This run uses the IHP SG13G2 PDK with a modified .lib file. The gates' delay, capacitance and power values were changed, so the results differ from those of the original IHP SG13G2. The other PDK files (.lef, .gds, wire RC) are unchanged.

**config.mk**
```make
export PLATFORM = ihp-sg13g2
export DESIGN_NAME = wb_crc32
export DESIGN_NICKNAME = d
export VERILOG_FILES = /design/src/rtl/wb_crc32.sv
export SDC_FILE = /design/constraint.sdc
export NUM_CORES = 1
export LEC_CHECK = 0
export BUFFER_PORTS_ARGS = -buffer_cell sg13g2_buf_4
export CORE_AREA = 30 30 180 183
export DETAILED_ROUTE_END_ITERATION = 16
export DIE_AREA = 0 0 210 213
export HOLD_SLACK_MARGIN = 0.02
export LIB_FILES = /design/modified/sg13g2_stdcell_typ_1p20V_25C.lib
export PLACE_DENSITY = 0.7
export RECOVER_POWER = 100
export SYNTH_ARGS = -nofsm -noshare
export SYNTH_HDL_FRONTEND = slang
export SYNTH_SLANG_ARGS = --single-unit
```
**constraint.sdc**
```tcl
create_clock -name clk -period 4.2 [get_ports clk]
set_input_delay 0.42 -clock clk [delete_from_list [all_inputs] [get_ports clk]]
set_output_delay 0.42 -clock clk [all_outputs]
set_load 0.02 [all_outputs]
```
**src/rtl/wb_crc32.sv**
```systemverilog
// Wishbone slave CRC-32 accelerator: seed/init the CRC, stream bytes into DATA
// (one byte folded per clock), read the final value from RESULT.
module wb_crc32 #(
  parameter logic [31:0] POLY   = 32'hEDB88320,
  parameter logic [31:0] INIT   = 32'hFFFFFFFF,
  parameter logic [31:0] XOROUT = 32'hFFFFFFFF
) (
  input  logic        clk,
  input  logic        rst_n,
  input  logic        wb_cyc,
  input  logic        wb_stb,
  input  logic        wb_we,
  input  logic [31:0] wb_adr,
  input  logic [3:0]  wb_sel,
  input  logic [31:0] wb_dat_i,
  output logic [31:0] wb_dat_o,
  output logic        wb_ack,
  output logic        wb_stall,
  output logic        wb_err
);

  localparam logic [1:0] REG_CTRL   = 2'd0;
  localparam logic [1:0] REG_SEED   = 2'd1;
  localparam logic [1:0] REG_DATA   = 2'd2;
  localparam logic [1:0] REG_RESULT = 2'd3;

  typedef enum logic [1:0] {S_IDLE, S_BUSY, S_ACK} state_t;

  state_t      state_q, state_d;
  logic [1:0]  adr_q, adr_d;
  logic        we_q, we_d;
  logic [3:0]  sel_q, sel_d;
  logic [31:0] dat_q, dat_d;
  logic [31:0] crc_q, crc_d;
  logic [31:0] seed_q, seed_d;

  logic        req;
  logic [1:0]  lane;
  logic [3:0]  sel_left;
  logic [7:0]  fold_byte;
  logic [31:0] fold_out;
  logic        unused_adr;

  assign req        = wb_cyc & wb_stb;
  assign wb_err     = 1'b0;
  assign unused_adr = ^{wb_adr[31:4], wb_adr[1:0]};

  function automatic logic [31:0] crc_fold(input logic [31:0] crc, input logic [7:0] b);
    logic [31:0] c;
    c = crc ^ {24'h0, b};
    for (int k = 0; k < 8; k++) begin
      c = c[0] ? ((c >> 1) ^ POLY) : (c >> 1);
    end
    return c;
  endfunction

  // sel_q holds the lanes still to fold; the lowest remaining lane goes next.
  always_comb begin
    lane = 2'd0;
    for (int i = 3; i >= 0; i--) begin
      if (sel_q[i]) lane = 2'(i);
    end
  end

  assign sel_left  = sel_q & ~(4'b0001 << lane);
  assign fold_byte = dat_q[{lane, 3'b000} +: 8];
  assign fold_out  = crc_fold(crc_q, fold_byte);

  always_comb begin
    state_d  = state_q;
    adr_d    = adr_q;
    we_d     = we_q;
    sel_d    = sel_q;
    dat_d    = dat_q;
    crc_d    = crc_q;
    seed_d   = seed_q;
    wb_ack   = 1'b0;
    wb_stall = 1'b1;
    wb_dat_o = 32'h0;
    case (state_q)
      S_IDLE: begin
        wb_stall = 1'b0;
        if (req) begin
          adr_d   = wb_adr[3:2];
          we_d    = wb_we;
          sel_d   = wb_sel;
          dat_d   = wb_dat_i;
          state_d = (wb_we && wb_adr[3:2] == REG_DATA && wb_sel != 4'h0) ? S_BUSY : S_ACK;
        end
      end
      S_BUSY: begin
        crc_d = fold_out;
        sel_d = sel_left;
        if (sel_left == 4'h0) state_d = S_ACK;
      end
      S_ACK: begin
        wb_ack  = 1'b1;
        state_d = S_IDLE;
        sel_d   = 4'h0;
        if (we_q) begin
          case (adr_q)
            REG_CTRL: begin
              if (dat_q[1])      crc_d = INIT;
              else if (dat_q[0]) crc_d = seed_q;
            end
            REG_SEED: begin
              for (int i = 0; i < 4; i++) begin
                if (sel_q[i]) seed_d[8*i +: 8] = dat_q[8*i +: 8];
              end
            end
            default: ;
          endcase
        end else begin
          case (adr_q)
            REG_CTRL:   wb_dat_o = 32'h0;
            REG_SEED:   wb_dat_o = seed_q;
            REG_DATA:   wb_dat_o = crc_q;
            REG_RESULT: wb_dat_o = crc_q ^ XOROUT;
            default:    wb_dat_o = 32'h0;
          endcase
        end
      end
      default: state_d = S_IDLE;
    endcase
  end

  always_ff @(posedge clk or negedge rst_n) begin
    if (!rst_n) begin
      state_q <= S_IDLE;
      adr_q   <= 2'd0;
      we_q    <= 1'b0;
      sel_q   <= 4'h0;
      dat_q   <= 32'h0;
      crc_q   <= INIT;
      seed_q  <= INIT;
    end else begin
      state_q <= state_d;
      adr_q   <= adr_d;
      we_q    <= we_d;
      sel_q   <= sel_d;
      dat_q   <= dat_d;
      crc_q   <= crc_d;
      seed_q  <= seed_d;
    end
  end

endmodule
```
**ihp-sg13g2_excerpts/config.mk**
```make
# Some lines of ihp-sg13g2/config.mk
# A value set with ?= is a default, which the design's own settings replace.
export DONT_USE_CELLS += \
sg13g2_lgcp_1 \
sg13g2_sighold \
sg13g2_slgcp_1 \
sg13g2_dfrbp_2
export MIN_ROUTING_LAYER    ?= Metal2
export MAX_ROUTING_LAYER    ?= Metal5
```
**ihp-sg13g2_excerpts/tech.lef**
```lef
# Some lines of ihp-sg13g2/lef/sg13g2_tech.lef
LAYER Metal2
  TYPE ROUTING ;
  DIRECTION VERTICAL ;
  PITCH 0.48 ;
  WIDTH 0.20 ;
END Metal2
LAYER Metal3
  TYPE ROUTING ;
  DIRECTION HORIZONTAL ;
  PITCH 0.42 ;
  WIDTH 0.20 ;
END Metal3
LAYER Metal4
  TYPE ROUTING ;
  DIRECTION VERTICAL ;
  PITCH 0.48 ;
  WIDTH 0.20 ;
END Metal4
LAYER Metal5
  TYPE ROUTING ;
  DIRECTION HORIZONTAL ;
  PITCH 0.42 ;
  WIDTH 0.20 ;
END Metal5
# Some lines of ihp-sg13g2/lef/sg13g2_stdcell.lef
SITE CoreSite
  CLASS CORE ;
  SIZE 0.48 BY 3.78 ;
END CoreSite
```
**ihp-sg13g2_excerpts/setRC.tcl**
```tcl
# Some lines of ihp-sg13g2/setRC.tcl
# Resistance in kohm and capacitance in pF, per um of wire. Final timing uses extracted values instead.
set_layer_rc -layer Metal2 -resistance 2.53519E-03 -capacitance 1.69121E-04
set_layer_rc -layer Metal3 -resistance 1.54329E-03 -capacitance 1.82832E-04
set_layer_rc -layer Metal4 -resistance 6.31424E-04 -capacitance 1.66454E-04
set_layer_rc -layer Metal5 -resistance 6.84051E-04 -capacitance 8.57431E-05
set_wire_rc -signal -resistance 2.07259E-03 -capacitance 1.73072E-04
set_wire_rc -clock -resistance 2.48603E-03 -capacitance 1.44812E-04
```
**ihp-sg13g2_excerpts/modified/cells.lib**
```liberty
/* modified .lib (not the original values) */
/* An excerpt, not the whole library; the values are the modified ones that the flow read. Cells:
   for some kinds of gate, the type with the most instances after synthesis of the first run. It
   also covers part of the worst setup path after layout of the first run. Delay tables are given
   for some arcs of that path, cut to the rows and columns near its slews and loads. Where several
   tables fit an arc's edges, the slowest sets its delay; tables that set no delay on this path are
   left out. The other tables are samples, cut to their first index points. Other cells, attributes
   and tables are omitted. */
/* /design/modified/sg13g2_stdcell_typ_1p20V_25C.lib (modified) */
library (sg13g2_stdcell_typ_1p20V_25C) {
  delay_model : table_lookup;
  capacitive_load_unit (1,pf);
  leakage_power_unit : "1pW";
  time_unit : "1ns";
  voltage_unit : "1V";
  nom_voltage : 1.2;
  power_lut_template (POWER_7x7ds1) {
    variable_1 : input_transition_time;
    variable_2 : total_output_net_capacitance;
  }
  lu_table_template (TIMING_DELAY_7x7ds1) {
    variable_1 : input_net_transition;
    variable_2 : total_output_net_capacitance;
  }
  power_lut_template (passive_POWER_7x1ds1) {
    variable_1 : input_transition_time;
  }
  cell (sg13g2_a21oi_1) {
    area : 9.072;
    cell_leakage_power : 87.0025;
    pin (Y) {
      direction : "output";
      function : "!((A1*A2)+B1)";
    }
    pin (A1) {
      direction : "input";
      capacitance : 0.00259197;
      rise_capacitance : 0.00256789;
      fall_capacitance : 0.00261605;
    }
    pin (A2) {
      direction : "input";
      capacitance : 0.00262256;
      rise_capacitance : 0.00266241;
      fall_capacitance : 0.00258272;
    }
    pin (B1) {
      direction : "input";
      capacitance : 0.00247533;
      rise_capacitance : 0.00253597;
      fall_capacitance : 0.0024147;
    }
  }
  cell (sg13g2_a221oi_1) {
    area : 14.5152;
    pin (Y) {
      direction : "output";
      function : "!((A1*A2)+(B1*B2)+C1)";
      timing () {
        related_pin : "B1";
        timing_sense : negative_unate;
        timing_type : combinational;
        when : "(A1 * !A2 * B2 * !C1)";
        cell_rise (TIMING_DELAY_7x7ds1) {
          index_1 ("0.0186, 0.0966, 0.174");
          index_2 ("0.001, 0.0234");
          values ( \
            "0.0982987, 0.305119", \
            "0.125768, 0.335729", \
            "0.145834, 0.362475" \
          );
        }
      }
    }
    pin (A1) {
      direction : "input";
      capacitance : 0.00255123;
      rise_capacitance : 0.00252947;
      fall_capacitance : 0.00257299;
    }
    pin (A2) {
      direction : "input";
      capacitance : 0.00258212;
      rise_capacitance : 0.00262365;
      fall_capacitance : 0.0025406;
    }
    pin (B1) {
      direction : "input";
      capacitance : 0.0025151;
      rise_capacitance : 0.00250794;
      fall_capacitance : 0.00252225;
    }
    pin (B2) {
      direction : "input";
      capacitance : 0.00259771;
      rise_capacitance : 0.00265331;
      fall_capacitance : 0.00254211;
    }
    pin (C1) {
      direction : "input";
      capacitance : 0.00245607;
      rise_capacitance : 0.0025227;
      fall_capacitance : 0.00238945;
    }
  }
  cell (sg13g2_and3_1) {
    area : 12.7008;
    cell_leakage_power : 133.462;
    pin (X) {
      direction : "output";
      function : "(A*B*C)";
      timing () {
        related_pin : "A";
        timing_sense : positive_unate;
        timing_type : combinational;
        cell_rise (TIMING_DELAY_7x7ds1) {
          index_1 ("0.0186, 0.0966");
          index_2 ("0.001, 0.0234");
          values ( \
            "0.0827084, 0.152267", \
            "0.111964, 0.181993" \
          );
        }
      }
    }
    pin (A) {
      direction : "input";
      capacitance : 0.00278929;
      rise_capacitance : 0.00278146;
      fall_capacitance : 0.00279711;
    }
    pin (B) {
      direction : "input";
      capacitance : 0.00276585;
      rise_capacitance : 0.00281218;
      fall_capacitance : 0.00271952;
    }
    pin (C) {
      direction : "input";
      capacitance : 0.00277473;
      rise_capacitance : 0.00283427;
      fall_capacitance : 0.00271519;
    }
  }
  cell (sg13g2_buf_1) {
    area : 7.2576;
    cell_leakage_power : 142.309;
    pin (X) {
      direction : "output";
      function : "A";
      timing () {
        related_pin : "A";
        timing_sense : positive_unate;
        timing_type : combinational;
        cell_fall (TIMING_DELAY_7x7ds1) {
          index_1 ("0.0186, 0.0966, 0.174");
          index_2 ("0.0234, 0.039");
          values ( \
            "0.185573, 0.245571", \
            "0.244474, 0.304586", \
            "0.281158, 0.341458" \
          );
        }
      }
    }
    pin (A) {
      direction : "input";
      capacitance : 0.00233129;
      rise_capacitance : 0.00236151;
      fall_capacitance : 0.00230107;
    }
  }
  cell (sg13g2_dfrbpq_1) {
    area : 48.9888;
    cell_leakage_power : 347.151;
    pin (Q) {
      direction : "output";
      function : "IQ";
      timing () {
        related_pin : "CLK";
        timing_sense : non_unate;
        timing_type : rising_edge;
        cell_fall (TIMING_DELAY_7x7ds1) {
          index_1 ("0.0186, 0.0966, 0.174");
          index_2 ("0.001, 0.0234, 0.039");
          values ( \
            "0.197485, 0.267671, 0.311976", \
            "0.245624, 0.315972, 0.360452", \
            "0.277987, 0.348297, 0.392728" \
          );
        }
      }
    }
    pin (CLK) {
      direction : "input";
      capacitance : 0.00335131;
      rise_capacitance : 0.00359291;
      fall_capacitance : 0.00306944;
      internal_power () {
        rise_power (passive_POWER_7x1ds1) {
          index_1 ("0.0186, 0.0966");
          values ( \
            "0.00695948, 0.00671611" \
          );
        }
      }
    }
    pin (D) {
      direction : "input";
      capacitance : 0.00171774;
      rise_capacitance : 0.00170553;
      fall_capacitance : 0.00172996;
    }
    pin (RESET_B) {
      direction : "input";
      capacitance : 0.00615486;
      rise_capacitance : 0.00616687;
      fall_capacitance : 0.00614484;
    }
    ff (IQ,IQN) {
      clear : "RESET_B'";
      clocked_on : "CLK";
      next_state : "D";
    }
  }
  cell (sg13g2_inv_1) {
    area : 5.4432;
    cell_leakage_power : 45.9923;
    pin (Y) {
      direction : "output";
      function : "!(A)";
      timing () {
        related_pin : "A";
        timing_sense : negative_unate;
        timing_type : combinational;
        cell_rise (TIMING_DELAY_7x7ds1) {
          index_1 ("0.0186, 0.0966");
          index_2 ("0.001, 0.0234, 0.039");
          values ( \
            "0.0193308, 0.0798031, 0.120449", \
            "0.0374434, 0.119736, 0.162001" \
          );
        }
      }
    }
    pin (A) {
      direction : "input";
      capacitance : 0.00326889;
      rise_capacitance : 0.00332789;
      fall_capacitance : 0.00320991;
    }
  }
  cell (sg13g2_mux2_1) {
    area : 18.144;
    cell_leakage_power : 204.461;
    pin (X) {
      direction : "output";
      function : "(!S*A0)+(S*A1)";
      timing () {
        related_pin : "S";
        timing_sense : positive_unate;
        timing_type : combinational;
        when : "(!A0 * A1)";
        cell_fall (TIMING_DELAY_7x7ds1) {
          index_1 ("0.0186, 0.0966");
          index_2 ("0.001, 0.0234");
          values ( \
            "0.155853, 0.250708", \
            "0.199757, 0.294941" \
          );
        }
      }
    }
    pin (A0) {
      direction : "input";
      capacitance : 0.00261372;
      rise_capacitance : 0.00265363;
      fall_capacitance : 0.0025738;
    }
    pin (A1) {
      direction : "input";
      capacitance : 0.00271153;
      rise_capacitance : 0.00275129;
      fall_capacitance : 0.00267178;
    }
    pin (S) {
      direction : "input";
      capacitance : 0.00474729;
      rise_capacitance : 0.00479079;
      fall_capacitance : 0.00470379;
    }
  }
  cell (sg13g2_nand2_1) {
    area : 7.2576;
    cell_leakage_power : 56.8719;
    pin (Y) {
      direction : "output";
      function : "!(A*B)";
      timing () {
        related_pin : "B";
        timing_sense : negative_unate;
        timing_type : combinational;
        cell_rise (TIMING_DELAY_7x7ds1) {
          index_1 ("0.0186, 0.0966, 0.174, 0.3294");
          index_2 ("0.001, 0.0234, 0.039");
          values ( \
            "0.0336285, 0.114601, 0.169591", \
            "0.0663405, 0.169511, 0.226077", \
            "0.0837411, 0.213487, 0.276165", \
            "0.106746, 0.282386, 0.360684" \
          );
        }
      }
    }
    pin (A) {
      direction : "input";
      capacitance : 0.00251076;
      rise_capacitance : 0.00254705;
      fall_capacitance : 0.00247447;
    }
    pin (B) {
      direction : "input";
      capacitance : 0.00259096;
      rise_capacitance : 0.00269355;
      fall_capacitance : 0.00248837;
    }
  }
  cell (sg13g2_nor2_1) {
    area : 7.2576;
    cell_leakage_power : 86.2404;
    pin (Y) {
      direction : "output";
      function : "!(A+B)";
      timing () {
        related_pin : "A";
        timing_sense : negative_unate;
        timing_type : combinational;
        cell_rise (TIMING_DELAY_7x7ds1) {
          index_1 ("0.0186, 0.0966, 0.174");
          index_2 ("0.001, 0.0234, 0.039");
          values ( \
            "0.0541128, 0.223063, 0.338878", \
            "0.0846377, 0.263212, 0.379416", \
            "0.101224, 0.298243, 0.41593" \
          );
        }
      }
    }
    pin (A) {
      direction : "input";
      capacitance : 0.00352719;
      rise_capacitance : 0.00349413;
      fall_capacitance : 0.00356025;
    }
    pin (B) {
      direction : "input";
      capacitance : 0.00338611;
      rise_capacitance : 0.00347161;
      fall_capacitance : 0.00330059;
    }
  }
  cell (sg13g2_o21ai_1) {
    area : 9.072;
    cell_leakage_power : 93.7136;
    pin (Y) {
      direction : "output";
      function : "!((A1+A2)*B1)";
      timing () {
        related_pin : "B1";
        timing_sense : negative_unate;
        timing_type : combinational;
        when : "(!A1 * A2)";
        cell_fall (TIMING_DELAY_7x7ds1) {
          index_1 ("0.0186, 0.0966");
          index_2 ("0.001, 0.0234, 0.039");
          values ( \
            "0.0280899, 0.115387, 0.17451", \
            "0.0472132, 0.151713, 0.211725" \
          );
        }
      }
      internal_power () {
        related_pin : "B1";
        rise_power (POWER_7x7ds1) {
          index_1 ("0.0186, 0.0966, 0.174");
          index_2 ("0.001, 0.0234");
          values ( \
            "0.00141543, 0.00184466", \
            "0.00128725, 0.0016474", \
            "0.00141118, 0.0015265" \
          );
        }
      }
    }
    pin (A1) {
      direction : "input";
      capacitance : 0.00286582;
      rise_capacitance : 0.00294455;
      fall_capacitance : 0.00278708;
    }
    pin (A2) {
      direction : "input";
      capacitance : 0.00283951;
      rise_capacitance : 0.00299841;
      fall_capacitance : 0.00268061;
    }
    pin (B1) {
      direction : "input";
      capacitance : 0.00272819;
      rise_capacitance : 0.00280468;
      fall_capacitance : 0.00265169;
    }
  }
  cell (sg13g2_or2_1) {
    area : 9.072;
    cell_leakage_power : 72.3838;
    pin (X) {
      direction : "output";
      function : "(A+B)";
      timing () {
        related_pin : "A";
        timing_sense : positive_unate;
        timing_type : combinational;
        cell_rise (TIMING_DELAY_7x7ds1) {
          index_1 ("0.0186, 0.0966");
          index_2 ("0.001, 0.0234");
          values ( \
            "0.0879321, 0.190852", \
            "0.145907, 0.249644" \
          );
        }
      }
    }
    pin (A) {
      direction : "input";
      capacitance : 0.00199969;
      rise_capacitance : 0.00199203;
      fall_capacitance : 0.00200733;
    }
    pin (B) {
      direction : "input";
      capacitance : 0.00186067;
      rise_capacitance : 0.00190266;
      fall_capacitance : 0.00181867;
    }
  }
  cell (sg13g2_tielo) {
    area : 7.2576;
    cell_leakage_power : 41.6506;
    pin (L_LO) {
      direction : "output";
      function : "0";
    }
  }
  cell (sg13g2_xnor2_1) {
    area : 14.5152;
    cell_leakage_power : 140.232;
    pin (Y) {
      direction : "output";
      function : "!(A^B)";
      timing () {
        related_pin : "B";
        timing_sense : non_unate;
        timing_type : combinational;
        cell_rise (TIMING_DELAY_7x7ds1) {
          index_1 ("0.0966, 0.174, 0.3294, 0.6408");
          index_2 ("0.001, 0.0234, 0.039, 0.0648");
          values ( \
            "0.122211, 0.350281, 0.496588, 0.73755", \
            "0.150963, 0.405805, 0.553682, 0.794668", \
            "0.189877, 0.503007, 0.664534, 0.912303", \
            "0.242729, 0.651997, 0.849371, 1.13007" \
          );
        }
      }
      internal_power () {
        related_pin : "B";
        rise_power (POWER_7x7ds1) {
          index_1 ("0.0186, 0.0966");
          index_2 ("0.001, 0.0234, 0.039");
          values ( \
            "0.00692055, 0.00689179, 0.00673478", \
            "0.0066272, 0.00676435, 0.00673102" \
          );
        }
      }
    }
    pin (A) {
      direction : "input";
      capacitance : 0.00444121;
      rise_capacitance : 0.00446743;
      fall_capacitance : 0.00441499;
    }
    pin (B) {
      direction : "input";
      capacitance : 0.00401976;
      rise_capacitance : 0.00403659;
      fall_capacitance : 0.00400294;
    }
  }
}
```
The following results are with the modified .lib, not the original.
# Word-level counts from Yosys, hierarchy flattened
# Index checks and enable logic that the tools add are counted.
dict set report word_totals {
  ff_bits 105
  output_inout_bits 35
  wordCells 80
}
dict set report classes {
  n_eq_ne 11
  n_shift 2
  n_mux 28
  bitwise_logic 13
  reduce_logical 16
}
# operator count
set op_table {}
lappend op_table {{two-way mux 32 bit} 14}
lappend op_table {{one-hot mux 32 bit (4 select lines)} 1}
lappend op_table {{NOT 13 -> 14 bit} 8}
lappend op_table {{one-hot mux 32 bit (2 select lines)} 1}
lappend op_table {{NOT 32 bit} 1}
lappend op_table {{variable part select 32 x 6 -> 8 bit} 1}
lappend op_table {{bitwise XOR 32 x 8 -> 32 bit} 1}
lappend op_table {{AND reduction 4 bit} 5}
lappend op_table {{two-way mux 2 bit} 7}
lappend op_table {{one-hot mux 4 bit (3 select lines)} 1}
lappend op_table {{equality test 2 bit, second input constant} 4}
lappend op_table {{!= test 2 bit, second input constant} 4}
lappend op_table {{AND reduction 2 bit} 3}
lappend op_table {{AND 4 bit} 1}
lappend op_table {{equality test 2 x 1 -> 1 bit, second input constant} 2}
lappend op_table {{zero test 2 bit} 2}
lappend op_table {{zero test 4 bit} 1}
lappend op_table {{two-way mux 4 bit} 1}
lappend op_table {{NOT 4 bit} 1}
lappend op_table {{one-hot mux 2 bit (2 select lines)} 1}
lappend op_table {{nonzero test 4 bit} 1}
lappend op_table {{<< shifter 1 x 2 -> 4 bit, first input constant} 1}
lappend op_table {{!= test 3 bit, second input constant} 1}
lappend op_table {{nonzero test 3 bit} 1}
lappend op_table {{other kinds (4)} 6}

# Longest topological paths before layout
# Gate-level depths: netlist of the first run.
dict set report depth {
  depth_word 23
  mapped_depth 13
  mapped_depth_nobuf 9
}

# Worst setup path after synthesis of the first run
# No wires, ideal clock.
dict set report synth_timing {
  path_kind {register -> register}
  from {register sel_q[1]}
  to {register crc_q[19]}
  arrival_ns 2.762
  setup_slack_ns 1.275
  stages_incl_launch_ff 13
  n_path_buf 3
  period_less_slack_ns 2.925
  cell_sequence {dfrbpq_1 > buf_8 > nor3_2 > or2_1 > buf_4 > a221oi_1 > xnor2_1 > buf_1 > xnor2_1 > xnor2_1 > mux2_2 > mux2_1 > mux2_1}
}
dict set report synth_between {
  elab_chain_len 18
  word_cells_on_any_way 20
}
# element line
set synth_lines {}
lappend synth_lines {{start: declaration} 32} ;# logic [3:0] sel_q, sel_d;
lappend synth_lines {{start signal: assignment} 140} ;# sel_q <= sel_d;
lappend synth_lines {{two-way mux 2 bit * (2 in series)} 61} ;# if (sel_q[i]) lane = 2'(i);
lappend synth_lines {{variable part select 32 x 6 -> 8 bit *} 66} ;# assign fold_byte = dat_q[{lane, 3'b000} +: 8];
lappend synth_lines {{bitwise XOR 32 x 8 -> 32 bit *} 50} ;# c = crc ^ {24'h0, b};
lappend synth_lines {{two-way mux 32 bit * (2 in series)} 52} ;# c = c[0] ? ((c >> 1) ^ POLY) : (c >> 1);
lappend synth_lines {{NOT 13 -> 14 bit (no line)} -}
lappend synth_lines {{two-way mux 32 bit *} 52}
lappend synth_lines {{NOT 13 -> 14 bit (no line)} -}
lappend synth_lines {{two-way mux 32 bit * (2 in series)} 52}
lappend synth_lines {{NOT 13 -> 14 bit (no line)} -}
lappend synth_lines {{two-way mux 32 bit *} 52}
lappend synth_lines {{NOT 13 -> 14 bit (no line)} -}
lappend synth_lines {{two-way mux 32 bit *} 52}
lappend synth_lines {{NOT 13 -> 14 bit (no line)} -}
lappend synth_lines {{two-way mux 32 bit *} 52}
lappend synth_lines {{one-hot mux 32 bit (2 select lines) *} 80} ;# case (state_q)
lappend synth_lines {{end signal: assignment} 142} ;# crc_q <= crc_d;
lappend synth_lines {{end: declaration} 34} ;# logic [31:0] crc_q, crc_d;
# Mark *: on every way between the ends. The rest lies on a longest branch, timed or not.
# A chain may end at the register's enable or synchronous reset.

# Worst setup path in the final report of the first run
# Ends and elaborated chain as after synthesis.

# Cells and area after synthesis of the first run, for the excerpt's cell types
# lib_cell count total_area_um2
set synth_cell_usage {}
lappend synth_cell_usage {dfrbpq_1 105 5143.8}
lappend synth_cell_usage {o21ai_1 96 870.9}
lappend synth_cell_usage {nand2_1 92 667.7}
lappend synth_cell_usage {xnor2_1 67 972.5}
lappend synth_cell_usage {buf_1 55 399.2}
lappend synth_cell_usage {nor2_1 51 370.1}
lappend synth_cell_usage {inv_1 45 244.9}
lappend synth_cell_usage {mux2_1 36 653.2}
lappend synth_cell_usage {a21oi_1 36 326.6}
lappend synth_cell_usage {a221oi_1 19 275.8}
lappend synth_cell_usage {and3_1 7 88.9}
lappend synth_cell_usage {or2_1 4 36.3}
lappend synth_cell_usage {tielo 1 7.3}
lappend synth_cell_usage {{types not in the excerpt (13)} 83 965.8}
lappend synth_cell_usage {{all cells} 697 11023.0}

# Worst setup path after layout of the first run, arc by arc
# Extracted parasitics: loads include the wires, and delays are computed at the effective capacitance, not at the whole load.
dict set report layout_launch {
  path_kind {register -> register}
  launch_clk_at_ns 0.5660
}
# lib_cell arc edges input_wire_delay_ns input_slew_ns output_load_pF cell_delay_ns
set layout_arcs {}
lappend layout_arcs {dfrbpq_1 CLK->Q rise->fall 0.0000 0.0616 0.0175 0.2756}
lappend layout_arcs {buf_1 A->X fall->fall 0.0002 0.0787 0.0259 0.2403}
lappend layout_arcs {buf_1 A->X fall->fall 0.0006 0.1489 0.0270 0.2828}
lappend layout_arcs {nand2_1 B->Y fall->rise 0.0002 0.1556 0.0057 0.1057}
lappend layout_arcs {o21ai_1 B1->Y rise->fall 0.0001 0.0767 0.0057 0.0633}
lappend layout_arcs {a221oi_1 B1->Y fall->rise 0.0001 0.0618 0.0086 0.1845}
lappend layout_arcs {xnor2_1 B->Y rise->rise 0.0002 0.1798 0.0362 0.5311}
lappend layout_arcs {xnor2_1 B->Y rise->rise 0.0001 0.5344 0.0250 0.6196}
lappend layout_arcs {xnor2_1 A->Y rise->rise 0.0001 0.5044 0.0179 0.4697}
lappend layout_arcs {mux2_2 S->X rise->fall 0.0002 0.3726 0.0142 0.3947}
lappend layout_arcs {mux2_1 S->X fall->fall 0.0000 0.0789 0.0039 0.2022}
lappend layout_arcs {mux2_1 A0->X fall->fall 0.0000 0.0633 0.0021 0.1712}
dict set report layout_path_end {
  arrival_ns 4.1084
  required_time_ns 4.6224
  setup_slack_ns 0.5140
}

The following results are with the modified .lib, not the original.
==> results of run 1 <==
how the worst max path moves through the flow:
stage / startpoint / to / slack (ns)
after CTS: sel_q[1]$_DFFE_PN0P_ / crc_q[19]$_DFFE_PN1P_ / 0.56
after global routing: sel_q[1]$_DFFE_PN0P_ / crc_q[19]$_DFFE_PN1P_ / 0.31
after global placement: sel_q[1]$_DFFE_PN0P_ / crc_q[19]$_DFFE_PN1P_ / 0.76
final: sel_q[1]$_DFFE_PN0P_ / crc_q[19]$_DFFE_PN1P_ / 0.51
after floorplan: sel_q[1]$_DFFE_PN0P_ / crc_q[19]$_DFFE_PN1P_ / 1.27
after detailed placement: sel_q[1]$_DFFE_PN0P_ / crc_q[19]$_DFFE_PN1P_ / 0.59
area by class of cell:
cell class | instances | area, sq um
Multi-Input combinational cell | 486 | 5130
Clock inverter | 7 | 38.1
Clock buffer | 17 | 749
Timing Repair Buffer | 161 | 1470
Inverter | 45 | 245
Tie cell | 1 | 7.26
Sequential cell | 105 | 5140
Fill cell | 1238 | 9860
cells in the final DEF, fill, tap and decap left out:
| cell type | count |
|---|---|
| a21o_1 | 6 |
| a21oi_1 | 36 |
| a221oi_1 | 19 |
| a22oi_1 | 35 |
| and3_1 | 7 |
| buf_1 | 120 |
| buf_16 | 16 |
| buf_4 | 41 |
| buf_8 | 1 |
| dfrbpq_1 | 105 |
| inv_1 | 52 |
| mux2_1 | 36 |
| mux2_2 | 1 |
| nand2_1 | 92 |
| nand2b_1 | 9 |
| nand3_1 | 2 |
| nand3b_1 | 11 |
| nor2_1 | 51 |
| nor2b_1 | 2 |
| nor3_1 | 6 |
| nor3_2 | 1 |
| nor4_1 | 3 |
| o21ai_1 | 96 |
| or2_1 | 4 |
| tielo | 1 |
| xnor2_1 | 67 |
| xor2_1 | 2 |
registers in the layout, summed over array words and instances (netlist names):
register  cells
adr_q         2
crc_q        32
dat_q        32
seed_q       32
sel_q         4
state_q       2
we_q          1
synth_stat cells (all sizes together), types with 3 or more instances:
library cell and instances:
buf 60, nor3 7, o21ai 96, nand3b 11
a21o 6, a221oi 19, a22oi 35, dfrbpq 105
nor4 3, a21oi 36, inv 45, nand2 92
xnor2 67, mux2 37, nand2b 9, nor2 51
and3 7, or2 4
worst register-to-register path, stage by stage (launching register included):
cell and delay, ns:
dfrbpq_1 0.28, buf_1 0.24, buf_1 0.28, nand2_1 0.11, o21ai_1 0.06, a221oi_1 0.18, xnor2_1 0.53, xnor2_1 0.62
xnor2_1 0.47, mux2_2 0.39, mux2_1 0.20, mux2_1 0.17
routing by layer:
metal	wire (microns)	part of all wire, %	global-route usage [%]
Metal2	12000	49	17.8
Metal3	11200	46	11.9
Metal4	1380	5.6	0.0983
Metal5	0	0	0
cells by family after synthesis:
logic type             count (synthesis)  synth area share (%)
multiplexers                          37                  6.11
AO/OA/AOI/OAI                        192                  17.5
XOR/XNOR                              69                  9.09
buffers and inverters                105                  6.75
flip-flops                           105                  46.7
AND/OR/NAND/NOR                      188                  13.8
other                                  1                0.0658
metrics by stage:
step / hold WS (ns) / util (%)
after floorplan: 0.324 / -
after global placement: 0.360 / 54.1
after detailed placement: 0.364 / 54.1
after CTS: 0.0643 / 57.6
after global routing: 0.0580 / 56.4
final: 0.0864 / 56.4
power groups by stage:
stage / clock, mW / combinational [mW] / sequential [mW]
floorplan: 0 / 1.22 / 1.21
global placement: 0 / 1.59 / 1.30
detailed placement: 0 / 1.62 / 1.31
CTS: 0.740 / 1.64 / 1.29
global route: 0.776 / 1.81 / 1.32
finish: 0.732 / 1.66 / 1.29
==> impl_metrics.yaml, run 1 <==
outcome:
  status: "finished, violations left"
  violations: "fanout limit"
routing:
  wl_per_cell_microns: 29.9
  routed_wl_mm: 24.6
  route.detailed.drc: 0
  dr.pass1.iters: 4
  viasPerCell: 6.60
  drt-initial-drc-count: 354
  vias: 5426
  antenna_left: 0
floorplan:
  io_pins: 108
  dieArea_sq_mm: 0.0447
  core_sq_mm: 0.0226
  initial_core_util_pct: 48.7
  die_h_microns: 213
  taps: 0
  die_w_microns: 210
  num_rows: 40
final_layout:
  area_growth_syn_to_layout_pct: 15.9
  fin_cells: 822
  drive_gt1_share_pct: 7.30
  final_area_sq_mm: 0.0128
  antennaDiodeCount: 0
  nets: 890
critical_path:
  cpPeakStageDelay_ns: 0.62
  worstReg2RegEnd: "crc_q[19]$_DFFE_PN1P_"
  regToRegStartpoint: "sel_q[1]$_DFFE_PN0P_"
  crit_chain: "buf_1, buf_1, nand2_1, o21ai_1, a221oi_1, xnor2_1, xnor2_1, xnor2_1, mux2_2, mux2_1, mux2_1"
  critical_path_class: "reg -> reg"
  cp.arrival_ns: 4.11
  cp_num_cells: 11
  crit_required_ns: 4.62
  crit_top_cell: "xnor2_1"
  critPathSlowestCell: "xnor2_1"
  r2r_cells: 11
  crit_fanout: 8
  crit_path_start_kind: "register"
  worst-path-buf-inv: 2
  critPathTopFamily: "XOR/XNOR gates"
  ff2ff_setup_slack_ns: 0.51
  endpoint_kind: "register"
timing:
  finalHoldViolations: 0
  slew_headroom_pct: 71.0
  fanout_violations: 1
  slew_viol_final: 0
  fmax_mhz: 271
  worst_pin_slew_ns: 0.727
  setup_tns_ns: 0
  rsz0062_at_grt: "false"
  period_share_pct: 87.8
  setup_slack_ns: 0.514
  min_period_ns: 3.69
  setup_viol: 0
  fin_skew_ns: 0.00570
placement:
  placed_area_sq_mm: 0.0122
  dp_cells: 798
  pre_cts_ws_ns: 0.590
  post-dp-hpwl_mm: 20.4
  io_buffers: 76
  routabilityCongestion: 0.523
clock_tree:
  cts_tree: "built"
  clkLatencyLatePin_ns: 0.57
  clockRootBuffer: "buf_8"
  clock-sinks: 105
  numCtsBuffers: 17
  cts-htree-levels: 4
  cts_setup_buffers: 0
  hold_buffers: 0
  cts_buffer_depth: 2
  clk_pin_slew_ns: 0.06
  post_cts_resized: 0
power_and_ir_drop:
  powerDensity_mw_per_mm2: 288
  p_int_mw: 2.19
  p_seq_share_pct: 35.0
  pwr-share-clk_pct: 19.9
  ir_drop_uv: 14600
  p_sw_mw: 1.49
  leakagePower_nw: 530
  power_mw: 3.68
  p_sw_share_pct: 40.5
  power_frac_comb_pct: 45.2
logic_synthesis:
  synth.distinct_cells: 26
  ys_seq_area_share_pct: 46.7
  syn_avg_cell_area_sq_um: 15.8
  synth_top_area_share_pct: 46.7
  synth_area_leaders: "dfrbpq_1, xnor2_1, o21ai_1"
  syn_inst: 697
  synth.largest_area_cell: "dfrbpq_1"
  syn-num-nets: 770
  synthesis.area_sq_mm: 0.0110
  ys_seq_elements: 105
  ys.flop_type: "dfrbpq_1"
  yosysWarnings: 1
worst_hold_path:
  min_from: "wb_adr[2]"
  hold_depth: 3
  holdPathEnd: "adr_q[0]$_DFFE_PN0P_"
  min_path_type: "in -> reg"
flow_run:
  maxCapViolations: 0
global_route:
  antenna_found_initial: 0
  track_usage_pct: 7.30
  grt_start_max_net_pins: 17
  grt_pass1_wl_mm: 37.2
  first_global_vias: 5368
  grt-ovfl-total: 0
Power figures use the tool's default switching activity.
==> run 2, diff against run 1 <==
PLACE_DENSITY = 0.83   (was 0.7)
The following results are with the modified .lib, not the original.
==> run 2 against run 1 <==
  * The run still ends with fanout limit unresolved
  * Sequential cell count unchanged
  * Routed wire length decreased by 5.5%
  * Via count decreased by 3.6%
==> impl_metrics.yaml, run 2 (synthesized netlist as in run 1, its figures left out) <==
clock_tree:
  numCtsBuffers: 17
  clk_pin_slew_ns: 0.06
  clockRootBuffer: "buf_8"
  cts_buffer_depth: 2
  cts-htree-levels: 4
  cts_tree: "built"
  post_cts_resized: 0
  clkLatencyLatePin_ns: 0.58
  clock-sinks: 105
  cts_setup_buffers: 0
  hold_buffers: 0
timing:
  slew_headroom_pct: 73.1
  setup_viol: 0
  fin_skew_ns: 0.0163
  worst_pin_slew_ns: 0.674
  fmax_mhz: 267
  fanout_violations: 1
  slew_viol_final: 0
  finalHoldViolations: 0
  rsz0062_at_grt: "false"
  setup_tns_ns: 0
  period_share_pct: 89.0
  min_period_ns: 3.74
final_layout:
  area_growth_syn_to_layout_pct: 15.7
  fillCellCount: 1188
  drive_gt1_share_pct: 7.33
  reg.largest.list: "crc_q x32, dat_q x32, seed_q x32"
  antennaDiodeCount: 0
  layout_commonest_cell: "buf_1"
  final_cell_mix: "buf_1, dfrbpq_1, o21ai_1"
  fin_cells: 819
  nets: 887
flow_run:
  maxCapViolations: 0
power_and_ir_drop:
  leakagePower_nw: 534
  power_frac_comb_pct: 44.9
  ir_drop_uv: 10800
  p_sw_share_pct: 39.8
  p_sw_mw: 1.45
  p_int_mw: 2.19
  pwr-share-clk_pct: 19.8
  p_seq_share_pct: 35.2
  powerDensity_mw_per_mm2: 285
floorplan:
  die_h_microns: 213
  die_w_microns: 210
  core_sq_mm: 0.0226
  taps: 0
  io_pins: 108
  num_rows: 40
  initial_core_util_pct: 48.7
  dieArea_sq_mm: 0.0447
critical_path:
  critical_path_class: "reg -> reg"
  crit_required_ns: 4.62
  critPathSlowestCell: "xnor2_1"
  endpoint_kind: "register"
  crit_path_start_kind: "register"
  cp.arrival_ns: 4.16
  crit_chain: "buf_1, buf_1, nand2_1, o21ai_1, a221oi_1, xnor2_1, xnor2_1, xnor2_1, mux2_2, mux2_1, mux2_1"
  crit_top_cell: "xnor2_1"
  r2r_cells: 11
  crit_fanout: 8
  cpPeakStageDelay_ns: 0.66
global_route:
  first_global_vias: 5126
  grt_start_max_net_pins: 17
  grt-ovfl-total: 0
  grt_pass1_wl_mm: 35.5
  antenna_found_initial: 0
  track_usage_pct: 7.00
routing:
  route.metal3.wl_mm: 10.4
  vias: 5230
  dr.pass1.iters: 5
  antenna_left: 0
  routed_wl_mm: 23.2
  viasPerCell: 6.39
  wl_per_cell_microns: 28.4
  drt-initial-drc-count: 310
  drt-metal2-wl_mm: 11.2
  route.detailed.drc: 0
  metal4_length_mm: 1.59
placement:
  dp_cells: 795
  io_buffers: 76
  post-dp-hpwl_mm: 19.0
  routabilityCongestion: 0.519
worst_hold_path:
  hold_depth: 3
  min_path_type: "in -> reg"
outcome:
  violations: "fanout limit"
  status: "finished, violations left"
[run 2: cell count changes in the layout (fill, tap and decap cells not counted)]
cell   before  now
buf_1     120  117
[run 2: layer usage]
metal / part of all wire, % / GRT usage [%]
Metal4: 6.9 / 0.423
Metal3: 45 / 11.2
Metal2: 48 / 17.1
Metal5: 0.099 / 0
[run 2: final cells by class]
type	count	area, sq um	area share (%)
Tie cell	1	7.26	0.0569
Clock buffer	17	749	5.87
Inverter	45	245	1.92
Timing Repair Buffer	158	1440	11.3
Clock inverter	7	38.1	0.299
Multi-Input combinational cell	486	5130	40.2
Sequential cell	105	5140	40.3
[run 2: metrics by stage]
step	power (mW)	util, %	setup slack [ns]	hold WS [ns]	cell area (sq um)
3_5_place_dp	2.89	54.0	0.655	0.353	12200
6_report	3.64	56.3	0.460	0.0867	12800
5_1_grt	3.87	56.3	0.266	0.0629	12800
2_1_floorplan	2.43	-	1.27	0.324	11000
3_3_place_gp	2.84	54.0	0.727	0.352	12200
4_1_cts	3.64	57.5	0.578	0.0551	13000
[run 2: worst paths after layout]
kind / start / endpoint / slack [ns]
worst max-delay path: sel_q[1]$_DFFE_PN0P_ / crc_q[19]$_DFFE_PN1P_ / 0.46
worst max register to register: sel_q[1]$_DFFE_PN0P_ / crc_q[19]$_DFFE_PN1P_ / 0.46
worst min register to register: dat_q[29]$_DFFE_PN0P_ / seed_q[29]$_DFFE_PN1P_ / 0.37
max in group asynchronous: rst_n / seed_q[18]$_DFFE_PN1P_ / 2.28
min in group asynchronous: rst_n / dat_q[8]$_DFFE_PN0P_ / 0.29
worst min-delay path: wb_adr[2] / adr_q[0]$_DFFE_PN0P_ / 0.09
[run 2: power by group through the flow]
stage	Sequential, mW	Combinational, mW	Clock, mW
detailed placement	1.30	1.59	0
floorplan	1.21	1.22	0
CTS	1.28	1.62	0.733
global route	1.31	1.79	0.765
global placement	1.29	1.54	0
finish	1.28	1.64	0.721
[run 2: critical path: cells and delay by family (launching register included)]
| kind | cells | cell delay [ns] |
|---|---|---|
| compound gates | 2 | 0.24 |
| flops | 1 | 0.31 |
| simple gates | 1 | 0.10 |
| xor+xnor | 3 | 1.68 |
| mux | 3 | 0.79 |
| buf+inv | 2 | 0.49 |
